$ cat src/rtl/fifo_write_arbiter_pkg.sv
`default_nettype none
// +----------------------------------------------------------------------+
// | Package : fifo_write_arbiter_pkg                                     |
// | Shared state encoding, grant encodings and helpers for the FIFO      |
// | write-port arbiter.                                                  |
// | Revision: 1.0 - initial release                                      |
// +----------------------------------------------------------------------+
package fifo_write_arbiter_pkg;

   // Arbiter control states: waiting for a packet start, or owned by a source
   typedef enum logic [0:0] {
      ST_IDLE  = 1'b0,
      ST_GRANT = 1'b1
   } arb_state_t;

   // One-hot grant encodings presented on the grant output
   localparam logic [1:0] GNT_NONE = 2'b00;
   localparam logic [1:0] GNT_0    = 2'b01;
   localparam logic [1:0] GNT_1    = 2'b10;

   // Map the registered owner index onto its one-hot grant code
   function automatic logic [1:0] owner_to_grant(input logic owner);
      return owner ? GNT_1 : GNT_0;
   endfunction

endpackage
`default_nettype wire

$ cat src/rtl/fifo_write_arbiter_if.sv
`default_nettype none
// +----------------------------------------------------------------------+
// | Interface : fifo_write_arbiter_if                                    |
// | Bundles both packet-source handshakes, the FIFO write side and the   |
// | arbiter status outputs.                                              |
// | Revision: 1.0 - initial release                                      |
// +----------------------------------------------------------------------+
interface fifo_write_arbiter_if #(
   parameter int c_DATAWIDTH = 8
);
   // Source 0 handshake
   logic                   req0_valid;
   logic [c_DATAWIDTH-1:0] req0_data;
   logic                   req0_last;
   logic                   req0_ready;

   // Source 1 handshake
   logic                   req1_valid;
   logic [c_DATAWIDTH-1:0] req1_data;
   logic                   req1_last;
   logic                   req1_ready;

   // FIFO write port and flow-control flags
   logic                   fifo_writeen;
   logic [c_DATAWIDTH-1:0] fifo_data;
   logic                   fifo_full;
   logic                   fifo_nearfull;

   // Arbiter status
   logic [1:0]             grant;
   logic                   abort;

   // Sources plus FIFO environment, seen from outside the arbiter
   modport master (
      output req0_valid, req0_data, req0_last,
      input  req0_ready,
      output req1_valid, req1_data, req1_last,
      input  req1_ready,
      input  fifo_writeen, fifo_data,
      output fifo_full, fifo_nearfull,
      input  grant, abort
   );

   // The arbiter itself
   modport slave (
      input  req0_valid, req0_data, req0_last,
      output req0_ready,
      input  req1_valid, req1_data, req1_last,
      output req1_ready,
      output fifo_writeen, fifo_data,
      input  fifo_full, fifo_nearfull,
      output grant, abort
   );
endinterface
`default_nettype wire

$ cat src/rtl/fifo_write_arbiter_idle_timer.sv
`default_nettype none
// +----------------------------------------------------------------------+
// | Module  : fifo_write_arbiter_idle_timer                              |
// | Counts idle cycles of the current owner; expired once the counter    |
// | reaches all-ones. Clear has priority over enable.                    |
// | Revision: 1.0 - initial release                                      |
// +----------------------------------------------------------------------+
module fifo_write_arbiter_idle_timer #(
   parameter int c_TIMEOUTW = 8
) (
   input  wire logic i_clock,
   input  wire logic i_reset,
   input  wire logic i_clear,
   input  wire logic i_enable,
   output logic      o_expired
);

   localparam logic [c_TIMEOUTW-1:0] c_ONE = {{(c_TIMEOUTW-1){1'b0}}, 1'b1};

   logic [c_TIMEOUTW-1:0] r_count;

   // Idle counter: cleared on owner activity, saturates at all-ones
   always_ff @(posedge i_clock or posedge i_reset) begin
      if (i_reset) begin
         r_count <= '0;
      end else if (i_clear) begin
         r_count <= '0;
      end else if (i_enable && !o_expired) begin
         r_count <= r_count + c_ONE;
      end
   end

   assign o_expired = &r_count;

endmodule
`default_nettype wire

$ cat src/rtl/fifo_write_arbiter.sv
`default_nettype none
// +----------------------------------------------------------------------+
// | Module  : fifo_write_arbiter                                         |
// | Round-robin, packet-granular sharing of one FIFO write port between  |
// | two sources, with nearfull start gating and idle-timeout reclaim.    |
// | Revision: 1.0 - initial release                                      |
// +----------------------------------------------------------------------+
module fifo_write_arbiter
   import fifo_write_arbiter_pkg::*;
#(
   parameter int c_DATAWIDTH = 8,
   parameter int c_TIMEOUTW  = 8
) (
   input  wire logic           i_clock,
   input  wire logic           i_reset,
   fifo_write_arbiter_if.slave bus
);

   arb_state_t             r_state;
   arb_state_t             w_state_next;
   logic                   r_owner;        // 0: source 0, 1: source 1
   logic                   w_owner_next;
   logic                   r_rr_last;      // source served most recently
   logic                   w_rr_last_next;

   logic                   w_active;
   logic                   w_owner_valid;
   logic                   w_owner_last;
   logic [c_DATAWIDTH-1:0] w_owner_data;
   logic                   w_xfer;
   logic                   w_done;
   logic                   w_expired;
   logic                   w_abort;
   logic                   w_timer_clear;
   logic                   w_timer_enable;

   assign w_active      = (r_state == ST_GRANT);
   assign w_owner_valid = r_owner ? bus.req1_valid : bus.req0_valid;
   assign w_owner_last  = r_owner ? bus.req1_last  : bus.req0_last;
   assign w_owner_data  = r_owner ? bus.req1_data  : bus.req0_data;

   // A word moves only while owned, offered, and the FIFO has room
   assign w_xfer = w_active && w_owner_valid && !bus.fifo_full;
   assign w_done = w_xfer && w_owner_last;

   // Timeout reclaim loses to a last-word transfer in the same cycle
   assign w_abort = w_active && w_expired && !w_done;

   // Timer runs only while owned and the owner is silent; a full FIFO freezes it
   assign w_timer_clear  = !w_active || w_owner_valid;
   assign w_timer_enable = w_active && !w_owner_valid && !bus.fifo_full;

   fifo_write_arbiter_idle_timer #(
      .c_TIMEOUTW (c_TIMEOUTW)
   ) u_idle_timer (
      .i_clock   (i_clock),
      .i_reset   (i_reset),
      .i_clear   (w_timer_clear),
      .i_enable  (w_timer_enable),
      .o_expired (w_expired)
   );

   // State, owner and round-robin pointer; pointer starts favouring source 0
   always_ff @(posedge i_clock or posedge i_reset) begin
      if (i_reset) begin
         r_state   <= ST_IDLE;
         r_owner   <= 1'b0;
         r_rr_last <= 1'b1;
      end else begin
         r_state   <= w_state_next;
         r_owner   <= w_owner_next;
         r_rr_last <= w_rr_last_next;
      end
   end

   // Next-state selection and handshake/FIFO outputs
   always_comb begin
      w_state_next     = r_state;
      w_owner_next     = r_owner;
      w_rr_last_next   = r_rr_last;
      bus.fifo_writeen = w_xfer;
      bus.fifo_data    = w_owner_data;
      bus.req0_ready   = w_xfer && !r_owner;
      bus.req1_ready   = w_xfer &&  r_owner;
      bus.grant        = w_active ? owner_to_grant(r_owner) : GNT_NONE;
      bus.abort        = w_abort;

      case (r_state)
         ST_IDLE: begin
            if ((bus.req0_valid || bus.req1_valid) && !bus.fifo_nearfull) begin
               w_state_next = ST_GRANT;
               if (bus.req0_valid && bus.req1_valid) begin
                  w_owner_next = ~r_rr_last;
               end else begin
                  w_owner_next = bus.req1_valid;
               end
            end
         end
         ST_GRANT: begin
            if (w_done || w_abort) begin
               w_state_next   = ST_IDLE;
               w_rr_last_next = r_owner;
            end
         end
         default: begin
            w_state_next = ST_IDLE;
         end
      endcase
   end

endmodule
`default_nettype wire

$ cat src/flat_wrapper.sv
// flat-port wrapper written by rule: the top's interface ports become plain ports
module fifo_write_arbiter_flat import fifo_write_arbiter_pkg::*;
#(
   parameter int c_DATAWIDTH = 8,
   parameter int c_TIMEOUTW  = 8
)
  (i_clock, i_reset, bus_req0_valid, bus_req0_data, bus_req0_last, bus_req0_ready, bus_req1_valid, bus_req1_data, bus_req1_last, bus_req1_ready, bus_fifo_writeen, bus_fifo_data, bus_fifo_full, bus_fifo_nearfull, bus_grant, bus_abort);
  fifo_write_arbiter_if #(.c_DATAWIDTH(c_DATAWIDTH)) bus_i ();
  input  wire logic i_clock;
  input  wire logic i_reset;
  input wire logic [$bits(bus_i.req0_valid)-1:0] bus_req0_valid;
  input wire logic [$bits(bus_i.req0_data)-1:0] bus_req0_data;
  input wire logic [$bits(bus_i.req0_last)-1:0] bus_req0_last;
  output wire logic [$bits(bus_i.req0_ready)-1:0] bus_req0_ready;
  input wire logic [$bits(bus_i.req1_valid)-1:0] bus_req1_valid;
  input wire logic [$bits(bus_i.req1_data)-1:0] bus_req1_data;
  input wire logic [$bits(bus_i.req1_last)-1:0] bus_req1_last;
  output wire logic [$bits(bus_i.req1_ready)-1:0] bus_req1_ready;
  output wire logic [$bits(bus_i.fifo_writeen)-1:0] bus_fifo_writeen;
  output wire logic [$bits(bus_i.fifo_data)-1:0] bus_fifo_data;
  input wire logic [$bits(bus_i.fifo_full)-1:0] bus_fifo_full;
  input wire logic [$bits(bus_i.fifo_nearfull)-1:0] bus_fifo_nearfull;
  output wire logic [$bits(bus_i.grant)-1:0] bus_grant;
  output wire logic [$bits(bus_i.abort)-1:0] bus_abort;
  assign bus_i.req0_valid = bus_req0_valid;
  assign bus_i.req0_data = bus_req0_data;
  assign bus_i.req0_last = bus_req0_last;
  assign bus_req0_ready = bus_i.req0_ready;
  assign bus_i.req1_valid = bus_req1_valid;
  assign bus_i.req1_data = bus_req1_data;
  assign bus_i.req1_last = bus_req1_last;
  assign bus_req1_ready = bus_i.req1_ready;
  assign bus_fifo_writeen = bus_i.fifo_writeen;
  assign bus_fifo_data = bus_i.fifo_data;
  assign bus_i.fifo_full = bus_fifo_full;
  assign bus_i.fifo_nearfull = bus_fifo_nearfull;
  assign bus_grant = bus_i.grant;
  assign bus_abort = bus_i.abort;
  fifo_write_arbiter #(.c_DATAWIDTH(c_DATAWIDTH), .c_TIMEOUTW(c_TIMEOUTW)) u_core (.i_clock(i_clock), .i_reset(i_reset), .bus(bus_i));
endmodule
$ cat config.mk
export PLATFORM = ihp-sg13g2
export DESIGN_NAME = fifo_write_arbiter_flat
export DESIGN_NICKNAME = d
export VERILOG_FILES = /design/src/rtl/fifo_write_arbiter_pkg.sv /design/src/rtl/fifo_write_arbiter_if.sv /design/src/rtl/fifo_write_arbiter_idle_timer.sv /design/src/rtl/fifo_write_arbiter.sv /design/src/flat_wrapper.sv
export SDC_FILE = /design/constraint.sdc
export NUM_CORES = 1
export LEC_CHECK = 0
export BUFFER_PORTS_ARGS = -buffer_cell sg13g2_buf_4
export CAP_MARGIN = 40
export CORE_AREA = 24 24 87 90
export DETAILED_ROUTE_END_ITERATION = 7
export DIE_AREA = 0 0 111 114
export PLACE_DENSITY = 0.6
export SETUP_SLACK_MARGIN = 0.15
export SYNTH_ARGS = -nofsm -noshare
export SYNTH_HDL_FRONTEND = slang
export SYNTH_SLANG_ARGS = --single-unit
$ cat constraint.sdc
create_clock -name i_clock -period 1.25 [get_ports i_clock]
set_clock_uncertainty 0.05 [all_clocks]
set_input_delay 0.0625 -clock i_clock [delete_from_list [all_inputs] [get_ports i_clock]]
set_output_delay 0.0625 -clock i_clock [all_outputs]
set_load 0.005 [all_outputs]
==> results of run 1 <==
## layout make-up
type | instances | area, um2
Fill cell | 228 | 1930
Clock buffer | 3 | 27.2
Timing Repair Buffer | 44 | 593
Sequential cell | 11 | 550
Clock inverter | 1 | 5.44
Inverter | 6 | 32.7
Multi-Input combinational cell | 63 | 666
## synthesized netlist by cell type
cell | n | area, um2
nor2_1 | 13 | 94.3
dfrbpq_1 | 11 | 539
a21oi_1 | 9 | 81.6
mux2_1 | 9 | 163
inv_1 | 6 | 32.7
nor3_1 | 6 | 54.4
nand2_1 | 5 | 36.3
o21ai_1 | 5 | 45.4
nand3_1 | 3 | 27.2
and4_1 | 2 | 29.0
buf_1 | 2 | 14.5
nand3b_1 | 2 | 25.4
nand4_1 | 2 | 21.8
and2_1 | 1 | 9.07
nand2b_1 | 1 | 9.07
nor2b_1 | 1 | 9.07
nor4_1 | 1 | 10.9
or2_1 | 1 | 9.07
or3_2 | 1 | 14.5
xnor2_1 | 1 | 14.5
## worst reg2reg max path: cells and delay by family, from the launching register on
family	cells	stage delay [ps]
simple gates	2	220
flops	1	210
buf+inv	2	210
mux	1	140
compound gates	1	100
## cells in the final DEF (no fill, tap or decap), drive strengths merged
| master | n |
|---|---|
| inv | 7 |
| buf | 47 |
| nand3b | 2 |
| nor3 | 6 |
| nand2b | 1 |
| mux2 | 9 |
| nand3 | 3 |
| nor2 | 13 |
| a21oi | 9 |
| nor2b | 1 |
| xnor2 | 1 |
| or2 | 1 |
| nand2 | 5 |
| and2 | 1 |
| or3 | 1 |
| and4 | 2 |
| nor4 | 1 |
| nand4 | 2 |
| o21ai | 5 |
| dfrbpq | 11 |
## power breakdown
| group | internal, W | switching, W | total (W) |
|---|---|---|---|
| combinational | 0.000299 | 0.000210 | 0.000509 |
| clock | 0.0000503 | 0.0000724 | 0.000123 |
| sequential | 0.000569 | 0.0000477 | 0.000616 |
## worst min-delay path by stage
stage / start / end / slack, ps / depth (start not counted)
final: bus_req1_valid / u_core.r_owner$_DFFE_PP0P_ / 50 / 3
after global routing: bus_req1_valid / u_core.r_owner$_DFFE_PP0P_ / 40 / 3
after CTS: bus_req1_valid / u_core.r_owner$_DFFE_PP0P_ / 40 / 3
after detailed placement: bus_req1_valid / u_core.r_owner$_DFFE_PP0P_ / 230 / 3
after global placement: bus_req1_valid / u_core.r_owner$_DFFE_PP0P_ / 220 / 3
after floorplan: bus_req1_valid / u_core.r_owner$_DFFE_PP0P_ / 130 / 2
## through the flow
step | total power, W | util | hold slack [ps] | setup slack, ps
after global placement | 0.00113 | 0.469 | 222 | 211
final | 0.00125 | 0.493 | 48.3 | 200
after floorplan | 0.000866 | - | 132 | 285
after CTS | 0.00126 | 0.482 | 44.6 | 140
after detailed placement | 0.00114 | 0.469 | 228 | 148
after global routing | 0.00133 | 0.493 | 36.3 | 137
## sequential cells by signal, indices dropped and copies added, names as in the netlist
register,cells
u_core.r_owner,1
u_core.u_idle_timer.r_count,8
u_core.r_rr_last,1
u_core.r_state,1
## routing by layer
metal / global-route usage / vias up / routed length [um]
Metal4: 0 / 0 / 63
Metal3: 0.0483 / 12 / 1140
Metal1: - / 386 / -
Metal2: 0.113 / 320 / 2190
Metal5: 0 / - / 0
## logic make-up (layout without fill, tap and decap cells)
kind of cell,Yosys count,after routing,synth area share
buf+inv,8,54,0.0380
xor+xnor,1,1,0.0117
flops,11,11,0.434
simple gates,39,39,0.282
mux,9,9,0.132
compound gates,14,14,0.102
## repair_timing
action                                  in CTS  in global routing
resized for setup                            0                  8
endpoints found under the setup margin       2                 13
pin swaps                                    2                  2
setup buffers                                2                  2
hold buffers                                 0                  0
==> results by group, run 1 <==
Floorplanning
  • Row count: 16
  • Core area: 3800 um2
  • Tap cells: 0
  • Io pins: 38
  • Initial Util: 0.326
  • Die Footprint: 12700 um2
  • Die Height: 114 um
  • Chip width: 111 um

Setup path
  • CP Depth: 6
  • Worst setup startpoint: u_core.u_idle_timer.r_count[3]$_DFFE_PP0P_
  • R2r setup slk: 200 ps
  • Critical Path, Cell by Cell: nand4_1 -> buf_2 -> buf_1 -> nor2_1 -> o21ai_1 -> mux2_1
  • Top delay family on crit path: simple AND/OR/NAND/NOR gates
  • Worst Path Max Fanout: 4
  • Critical path buffer and inverter count: 2
  • Critical Path RT: 1250 ps
  • Crit path to: u_core.r_rr_last$_DFFE_PP1P_
  • Critical Path AT: 1050 ps
  • Worst r2r dst: u_core.r_rr_last$_DFFE_PP1P_
  • Reg2reg start: u_core.u_idle_timer.r_count[3]$_DFFE_PP0P_
  • Max incr delay on CP: 210 ps
  • CP Class: reg2reg
  • Type of element capturing the critical path: flop
  • CP Launch Type: flop
  • Reg2reg path depth: 6
  • CP max stage cell: dfrbpq_2

Outcome
  • Status: completed

Timing
  • Tmin final: 1050 ps
  • Worst Tran Pin Value: 224 ps
  • Max-fanout violation count: 0
  • RSZ-0062 raised after global routing: true
  • Final-report max-slew violation count: 0
  • Fin crit share: 0.840
  • Final setup vio count: 0
  • Setup tns final: 0 ps
  • Worst slew margin: 0.911
  • Fmax: 0.952 GHz
  • Hold Vio Cnt, Final: 0

Global routing
  • First-pass GRT wire length: 5070 um
  • Gr ovfl total: 0
  • Largest net degree at the start of global routing: 9
  • Vias in the first global route: 742
  • GR Util All Layers: 0.0380
  • Initial antenna violation count: 0

Routing
  • Routed len/inst: 26.5 um
  • Via count: 718
  • Via/cell ratio: 5.61
  • First DRT Iteration DRCs: 43
  • Post-route antenna net violation count: 0
  • Routed wire length: 3390 um
  • DRC Markers: 0
  • Pre-antenna DRT Iters: 4

Flow run
  • Max Cap Violations: 0

Clock tree
  • CTS root buf: buf_2
  • H-tree depth: 1
  • Clock Path Buffers: 2
  • TritonCTS buffer count: 3
  • CTS tree: built
  • Clock Latency Late Sink: 160 ps
  • Clock slew at reported path FFs: 60 ps
  • Clock Sinks: 11

Logic synthesis
  • Flops & latches, synth: 11
  • Syn Area/Cell: 15.1 um2
  • Seq/Total Area, Yosys: 0.434
  • Synthesized instance count: 82
  • Post-Syn Nets: 106
  • Synth cell types: 20
  • Post-Syn Area: 1240 um2
  • YS warnings: 1

Final layout
  • ANT cells: 0
  • Nets: 153
  • Area delta synth->final: 51.0%
  • Final Cell Area: 1870 um2
  • Final non-filler cell total: 128
  • Share of layout cells above drive strength 1: 0.398

Power and ir drop
  • Cell Pwr Density: 666 nW/um2
  • Worst VDD drop: 4870 uV
  • Leakage: 132 nW

Place
  • Placed inst area: 1790 um2
  • Cells after DPL: 120
  • Routability cong.: 0.498
  • Input/output buffers: 37
  • Detail Placement HPWL: 2920 um

Hold path
  • Worst Hold Class: in2reg
Note: power is estimated with default switching activity, not from simulation.
==> run 2, diff against run 1 <==
--- a/config.mk
+++ b/config.mk
@@ -10,7 +10,7 @@
 export CORE_AREA = 24 24 87 90
 export DETAILED_ROUTE_END_ITERATION = 7
 export DIE_AREA = 0 0 111 114
-export PLACE_DENSITY = 0.6
+export PLACE_DENSITY = 0.62
 export SETUP_SLACK_MARGIN = 0.15
 export SYNTH_ARGS = -nofsm -noshare
 export SYNTH_HDL_FRONTEND = slang
==> constraint.sdc (replaced) <==
create_clock -name i_clock -period 0.9 [get_ports i_clock]
set_clock_uncertainty 0.05 [all_clocks]
set_input_delay 0.045 -clock i_clock [delete_from_list [all_inputs] [get_ports i_clock]]
set_output_delay 0.045 -clock i_clock [all_outputs]
set_load 0.005 [all_outputs]
==> run 2 against run 1 <==
The flow now finishes with violations (negative setup slack). Total power is 67% higher. Worst setup slack worse by 330 ps. Via count increased by 14%. Sequential share of layout area shrank 4.8 points. Non-clock buffer count grew 26. Die area stayed put. Critical path depth down 2. Combinational power increased by 110%. Flip-flop and latch count unchanged. Clock power is 45% higher. Clock-buffer cell count unchanged. First-iteration DRC count is 84% higher.
==> results by group, run 2 (synthesis results as in run 1) <==
Routing
  • Metal2 wire length: 1680 um (-23%)
  • Metal3 wire len: 1910 um (+68%)
  • Pre-antenna DRT Iters: 4 (unchanged)
  • Routed len/inst: 24.2 um (-8.9%)
  • Via/cell ratio: 5.34 (-4.8%)
  • Via count: 822 (+14%)
  • Post-route antenna net violation count: 0 (unchanged)
  • Routed wire length: 3720 um (+9.6%)
  • DRC Markers: 0 (unchanged)
  • First DRT Iteration DRCs: 79 (+84%)
  • Metal4 Routed Length: 126 um (+100%)

Timing
  • RSZ-0062 raised after global routing: true
  • Hold Vio Cnt, Final: 0 (unchanged)
  • Post-layout worst setup margin: -133 ps (-333 ps)
  • WHS: 18.5 ps (-29.8 ps)
  • Fmax: 0.968 GHz
  • Worst slew margin: 0.927 (+0.0161)
  • Final setup vio count: 19 (+19)
  • Tmin final: 1030 ps
  • Max-fanout violation count: 0 (unchanged)
  • Worst Tran Pin Value: 183 ps (-40.4 ps)
  • Fin crit share: 1.15
  • Final-report max-slew violation count: 0 (unchanged)

Outcome
  • Failing checks: negative setup slack
  • Status: finished, violations left

Hold path
  • HP Start: bus_req1_valid
  • Worst Hold Class: in2reg

Global routing
  • First-pass GRT wire length: 5570 um (+9.9%)
  • Gr ovfl total: 0 (unchanged)
  • Vias in the first global route: 771 (+3.9%)
  • GR Util All Layers: 0.0416 (+0.00362)
  • Largest net degree at the start of global routing: 9 (unchanged)
  • Initial antenna violation count: 0 (unchanged)

Place
  • Detail Placement HPWL: 3110 um (+6.6%)
  • Input/output buffers: 37 (unchanged)
  • Cells after DPL: 140 (+17%)
  • Routability cong.: 0.621 (+25%)

Floorplanning
  • Chip width: 111 um (unchanged)
  • Die Footprint: 12700 um2 (unchanged)
  • Core area: 3800 um2 (unchanged)
  • Io pins: 38 (unchanged)
  • Row count: 16 (unchanged)
  • Tap cells: 0 (unchanged)
  • Die Height: 114 um (unchanged)
  • Initial Util: 0.326 (unchanged)

Setup path
  • Worst Path Max Fanout: 2 (-2)
  • Critical Path AT: 940 ps (-110 ps)
  • CP Class: reg2out
  • CP Launch Type: flop
  • Worst setup startpoint: u_core.u_idle_timer.r_count[0]$_DFFE_PP0P_
  • Critical Path RT: 810 ps (-440 ps)
  • Reg2reg start: u_core.u_idle_timer.r_count[0]$_DFFE_PP0P_
  • Type of element capturing the critical path: output port

Power and ir drop
  • Total design power: 0.00208 W (+67%)
  • Sequential power share: 0.405 (-0.089)
  • Gate power share: 0.510 (+0.102)
  • Power share of the clock group: 0.085 (-0.013)
  • Internal power: 0.00153 W (+67%)
  • Sw Ratio: 0.266 (+0.00101)
  • Cell Pwr Density: 940 nW/um2 (+41%)
  • Leakage: 116 nW (-12%)
  • Worst VDD drop: 6590 uV (+35%)
  • Switching power: 0.000553 W (+68%)

Final layout
  • Commonest non-fill, non-tap cells in the layout: 37 x buf_4, 21 x buf_1, 10 x nor2_1, 10 x buf_2, 9 x mux2_1
  • Final non-filler cell total: 154 (+20%)
  • ANT cells: 0 (unchanged)
  • Top reg by flops: u_core.u_idle_timer.r_count
  • Area delta synth->final: 78.5%
  • Nets: 179 (+17%)
  • Share of layout cells above drive strength 1: 0.435 (+0.0366)
  • Max FFs per register: 8 (unchanged)
  • Commonest non-fill, non-tap cell in the layout: buf_4

Clock tree
  • CTS tree: built
  • CTS root buf: buf_2
  • Clock slew at reported path FFs: 70 ps (about the same)
  • Clock Sinks: 11 (unchanged)
  • Clock Latency Late Sink: 170 ps (about the same)
  • H-tree depth: 1 (unchanged)
  • Clock Path Buffers: 2 (unchanged)
  • Hold-fix buffers at CTS: 0 (unchanged)
  • TritonCTS buffer count: 3 (unchanged)

Flow run
  • Max Cap Violations: 0 (unchanged)
## run 2: cell count changes in the layout (fill, tap and decap cells not counted), sizes merged
| cell | before | now |
|---|---|---|
| buf | 47 | 73 |
## run 2: per-layer routing
layer   vias to the layer above  track usage  part of all wire
Metal1                      441            -                 -
Metal2                      353       0.0999              0.45
Metal3                       28       0.0702              0.51
Metal4                        0            0             0.034
Metal5                        -            0                 0
## run 2: through the flow
step | utilization | area [um2] | setup TNS, ps | worst slack [ps]
floorplan | - | 1250 | -182 | -54.0
global placement | 0.512 | 1950 | -94.8 | -30.8
detailed placement | 0.512 | 1950 | -213 | -47.4
CTS | 0.553 | 2100 | -766 | -99.3
global route | 0.583 | 2220 | -2500 | -199
finish | 0.583 | 2220 | -1260 | -133
## run 2: timing repair
action | in CTS | in global routing
setup buffers | 7 | 3
pin swaps | 13 | 9
setup endpoints to repair | 24 | 25
gates resized for setup | 14 | 12
## run 2: final cells by class
| cell class | instances | area (um2) |
|---|---|---|
| clock inverter | 1 | 5.44 |
| multi-input combinational | 63 | 708 |
| timing repair buffer | 70 | 893 |
| clock buffer | 3 | 27.2 |
| inverter | 6 | 38.1 |
| sequential | 11 | 544 |
| fill | 215 | 1590 |
## run 2: worst max-delay path, cell delays in order (launching register included)
cell and delay [ps]:
dfrbpq_1 200, nand4_1 170, buf_2 130, nor4_2 140, buf_4 130
## run 2: path summary, 6_finish.rpt
kind	to	slack (ps)	cells past startpoint
max reg2reg	u_core.r_rr_last$_DFFE_PP1P_	-120	6
min in group asynchronous	u_core.u_idle_timer.r_count[0]$_DFFE_PP0P_	170	2
min	u_core.r_owner$_DFFE_PP0P_	20	3
min reg2reg	u_core.r_owner$_DFFE_PP0P_	290	2
max in group asynchronous	u_core.r_state$_DFF_PP0_	470	3
max	bus_abort	-130	4
## run 2: power by group through the flow
stage / sequential (W) / combinational (W) / clock [W]
2_1_floorplan: 0.000841 / 0.000368 / 0
3_3_place_gp: 0.000849 / 0.000796 / 0
3_5_place_dp: 0.000853 / 0.000809 / 0
4_1_cts: 0.000843 / 0.000888 / 0.000181
5_1_grt: 0.000855 / 0.00114 / 0.000204
6_report: 0.000844 / 0.00106 / 0.000178
==> run 3, diff against run 2 <==
==> constraint.sdc (replaced) <==
create_clock -name i_clock -period 0.95 [get_ports i_clock]
set_clock_uncertainty 0.05 [all_clocks]
set_input_delay 0.0475 -clock i_clock [delete_from_list [all_inputs] [get_ports i_clock]]
set_output_delay 0.0475 -clock i_clock [all_outputs]
set_load 0.005 [all_outputs]
==> run 3 against run 2 <==
The run still ends with negative setup slack unresolved. Combinational power fell by 14%. Design area is 3.3% lower. Non-clock buffer count down 8. Via count shrank 4.6%. Cell count fell by 5.2%. Die area stayed put. Clock-buffer cell count is the same. Worst setup slack gained 75 ps. First-iteration DRC count decreased by 51%. Critical path depth grew 2.
==> results by group, run 3 (synthesis results as in run 1) <==
Final layout
  • Area delta synth->final: 72.7%
  • Top reg by flops: u_core.u_idle_timer.r_count
  • ANT cells: 0 (unchanged)
  • Nets: 171 (-4.5%)
  • Max FFs per register: 8 (unchanged)
  • Share of layout cells above drive strength 1: 0.411 (-0.0241)
  • Final non-filler cell total: 146 (-5.2%)
  • # fillers: 215 (unchanged)
  • Commonest non-fill, non-tap cell in the layout: buf_4
  • Commonest non-fill, non-tap cells in the layout: 31 x buf_4, 18 x buf_1, 11 x nor2_1

Setup path
  • Type of element capturing the critical path: flop
  • Crit-path most repeated cell: o21ai_1
  • CP Class: reg2reg
  • Reg2reg path depth: 6 (unchanged)
  • Critical Path, Cell by Cell: nand4_1 -> buf_1 -> o21ai_1 -> buf_2 -> o21ai_1 -> a21oi_1
  • Worst r2r dst: u_core.u_idle_timer.r_count[3]$_DFFE_PP0P_
  • Reg2reg start: u_core.u_idle_timer.r_count[3]$_DFFE_PP0P_
  • Crit path to: u_core.u_idle_timer.r_count[3]$_DFFE_PP0P_
  • Max incr delay on CP: 200 ps (about the same)
  • Critical Path AT: 1010 ps (+70 ps)
  • CP max stage cell: dfrbpq_1
  • Worst Path Max Fanout: 3 (+1)
  • R2r setup slk: -60 ps (+60 ps)
  • Critical Path RT: 950 ps (+140 ps)
  • Worst setup startpoint: u_core.u_idle_timer.r_count[3]$_DFFE_PP0P_
  • CP Launch Type: flop

Power and ir drop
  • Cell Pwr Density: 878 nW/um2 (-6.6%)
  • Internal power: 0.00139 W (-9.2%)
  • Power share of the clock group: 0.088 (+0.003)
  • Gate power share: 0.486 (-0.024)
  • Worst VDD drop: 5310 uV (-19%)
  • Sequential power share: 0.426 (+0.021)
  • Sw Ratio: 0.262 (-0.00378)
  • Leakage: 122 nW (+4.8%)
  • Switching power: 0.000493 W (-11%)

Clock tree
  • CTS tree: built
  • Clock slew at reported path FFs: 70 ps (about the same)
  • Clock Latency Late Sink: 170 ps (about the same)
  • Clock Path Buffers: 2 (unchanged)
  • TritonCTS buffer count: 3 (unchanged)
  • Hold-fix buffers at CTS: 0 (unchanged)
  • Clock Sinks: 11 (unchanged)
  • H-tree depth: 1 (unchanged)
  • CTS root buf: buf_2

Floorplanning
  • Initial Util: 0.326 (unchanged)
  • Tap cells: 0 (unchanged)
  • Die Height: 114 um (unchanged)
  • Core area: 3800 um2 (unchanged)
  • Die Footprint: 12700 um2 (unchanged)
  • Row count: 16 (unchanged)
  • Io pins: 38 (unchanged)
  • Chip width: 111 um (unchanged)

Outcome
  • Failing checks: negative setup slack
  • Status: finished, violations left

Global routing
  • Vias in the first global route: 771 (unchanged)
  • Initial antenna violation count: 0 (unchanged)
  • Gr ovfl total: 0 (unchanged)
  • Largest net degree at the start of global routing: 9 (unchanged)
  • GR Util All Layers: 0.0404 (-0.00115)
  • GR Util Metal2: 0.0937 (-0.00617)
  • First-pass GRT wire length: 5430 um (-2.6%)
  • GR Layer Usage Metal3: 0.0708 (+0.000568)
  • GRT busiest layer: Metal2
  • Metal4 Use GR: 0 (unchanged)

Place
  • Input/output buffers: 37 (unchanged)
  • Cells after DPL: 135 (-3.6%)
  • Pre-CTS setup slack: -24.1 ps (+23.3 ps)
  • Detail Placement HPWL: 2990 um (-3.8%)
  • Routability cong.: 0.610 (-1.7%)

Hold path
  • Worst Hold Class: in2reg

Routing
  • Post-route antenna net violation count: 0 (unchanged)
  • First DRT Iteration DRCs: 39 (-51%)
  • Pre-antenna DRT Iters: 4 (unchanged)
  • Routed wire length: 3550 um (-4.5%)
  • DRC Markers: 0 (unchanged)
  • Via count: 784 (-4.6%)
  • Via/cell ratio: 5.37 (+0.60%)
  • Routed len/inst: 24.3 um (+0.77%)

Timing
  • Final-report max-slew violation count: 0 (unchanged)
  • Hold Vio Cnt, Final: 0 (unchanged)
  • Max-fanout violation count: 0 (unchanged)
  • RSZ-0062 raised after global routing: true
  • Fin crit share: 1.06
  • Final setup vio count: 6 (-13)
  • Post-layout worst setup margin: -58.6 ps (+74.6 ps)
  • Worst Tran Pin Value: 178 ps (-4.79 ps)
  • Worst slew margin: 0.929 (+0.00191)
  • Fmax: 0.991 GHz
  • Tmin final: 1010 ps

Flow run
  • Max Cap Violations: 0 (unchanged)
## run 3: how the worst min path moves through the flow
stage / cells past startpoint / slack (ps) / end / start
final: 3 / 30 / u_core.r_owner$_DFFE_PP0P_ / bus_req1_valid
after global routing: 3 / 30 / u_core.r_owner$_DFFE_PP0P_ / bus_req1_valid
after CTS: 3 / 20 / u_core.r_owner$_DFFE_PP0P_ / bus_req1_valid
after detailed placement: 3 / 210 / u_core.r_owner$_DFFE_PP0P_ / bus_req1_valid
after global placement: 3 / 210 / u_core.r_owner$_DFFE_PP0P_ / bus_req1_valid
after floorplan: 2 / 120 / u_core.r_owner$_DFFE_PP0P_ / bus_req1_valid
## run 3: repair_timing
item / CTS / global route
endpoints found under the setup margin: 23 / 24
hold endpoints to repair: 0 / 0
pin swaps: 4 / 2
setup buffers: 5 / 2
gates resized for setup: 20 / 5
## run 3: routing by layer
metal / routed length (um) / part of all wire / vias to the layer above
Metal5: 0 / 0 / -
Metal4: 59 / 0.017 / 0
Metal3: 1830 / 0.51 / 15
Metal2: 1660 / 0.47 / 343
Metal1: - / - / 426
## run 3: final cells by class
class	instances	area, um2	area share
clock buffer	3	27.2	0.0127
inverter	6	32.7	0.0152
multi-input combinational	63	702	0.328
sequential	11	546	0.255
clock inverter	1	5.44	0.00254
timing repair buffer	62	829	0.387
## run 3: power by group through the flow
stage                     Clock, W  Sequential [W]  Combinational [W]
after global placement           0        0.000810           0.000707
after floorplan                  0        0.000796           0.000344
final                     0.000167        0.000802           0.000914
after CTS                 0.000175        0.000801           0.000892
after detailed placement         0        0.000811           0.000709
after global routing      0.000189        0.000811           0.000989
## run 3: metrics by stage
| step | util | setup TNS, ps | cell area, um2 | hold WS [ps] | total power (W) |
|---|---|---|---|---|---|
| floorplan | - | -12.2 | 1240 | 117 | 0.00114 |
| global placement | 0.502 | -0.665 | 1910 | 205 | 0.00152 |
| detailed placement | 0.502 | -55.9 | 1910 | 207 | 0.00152 |
| CTS | 0.553 | -202 | 2100 | 17.4 | 0.00187 |
| global route | 0.563 | -1220 | 2140 | 29.7 | 0.00199 |
| finish | 0.563 | -232 | 2140 | 29.2 | 0.00188 |
## run 3: critical path, delay by kind of cell (launching register included)
kind | cells | cell delay (ps)
simple gates | 1 | 150
compound gates | 3 | 250
flops | 1 | 200
buf+inv | 2 | 240
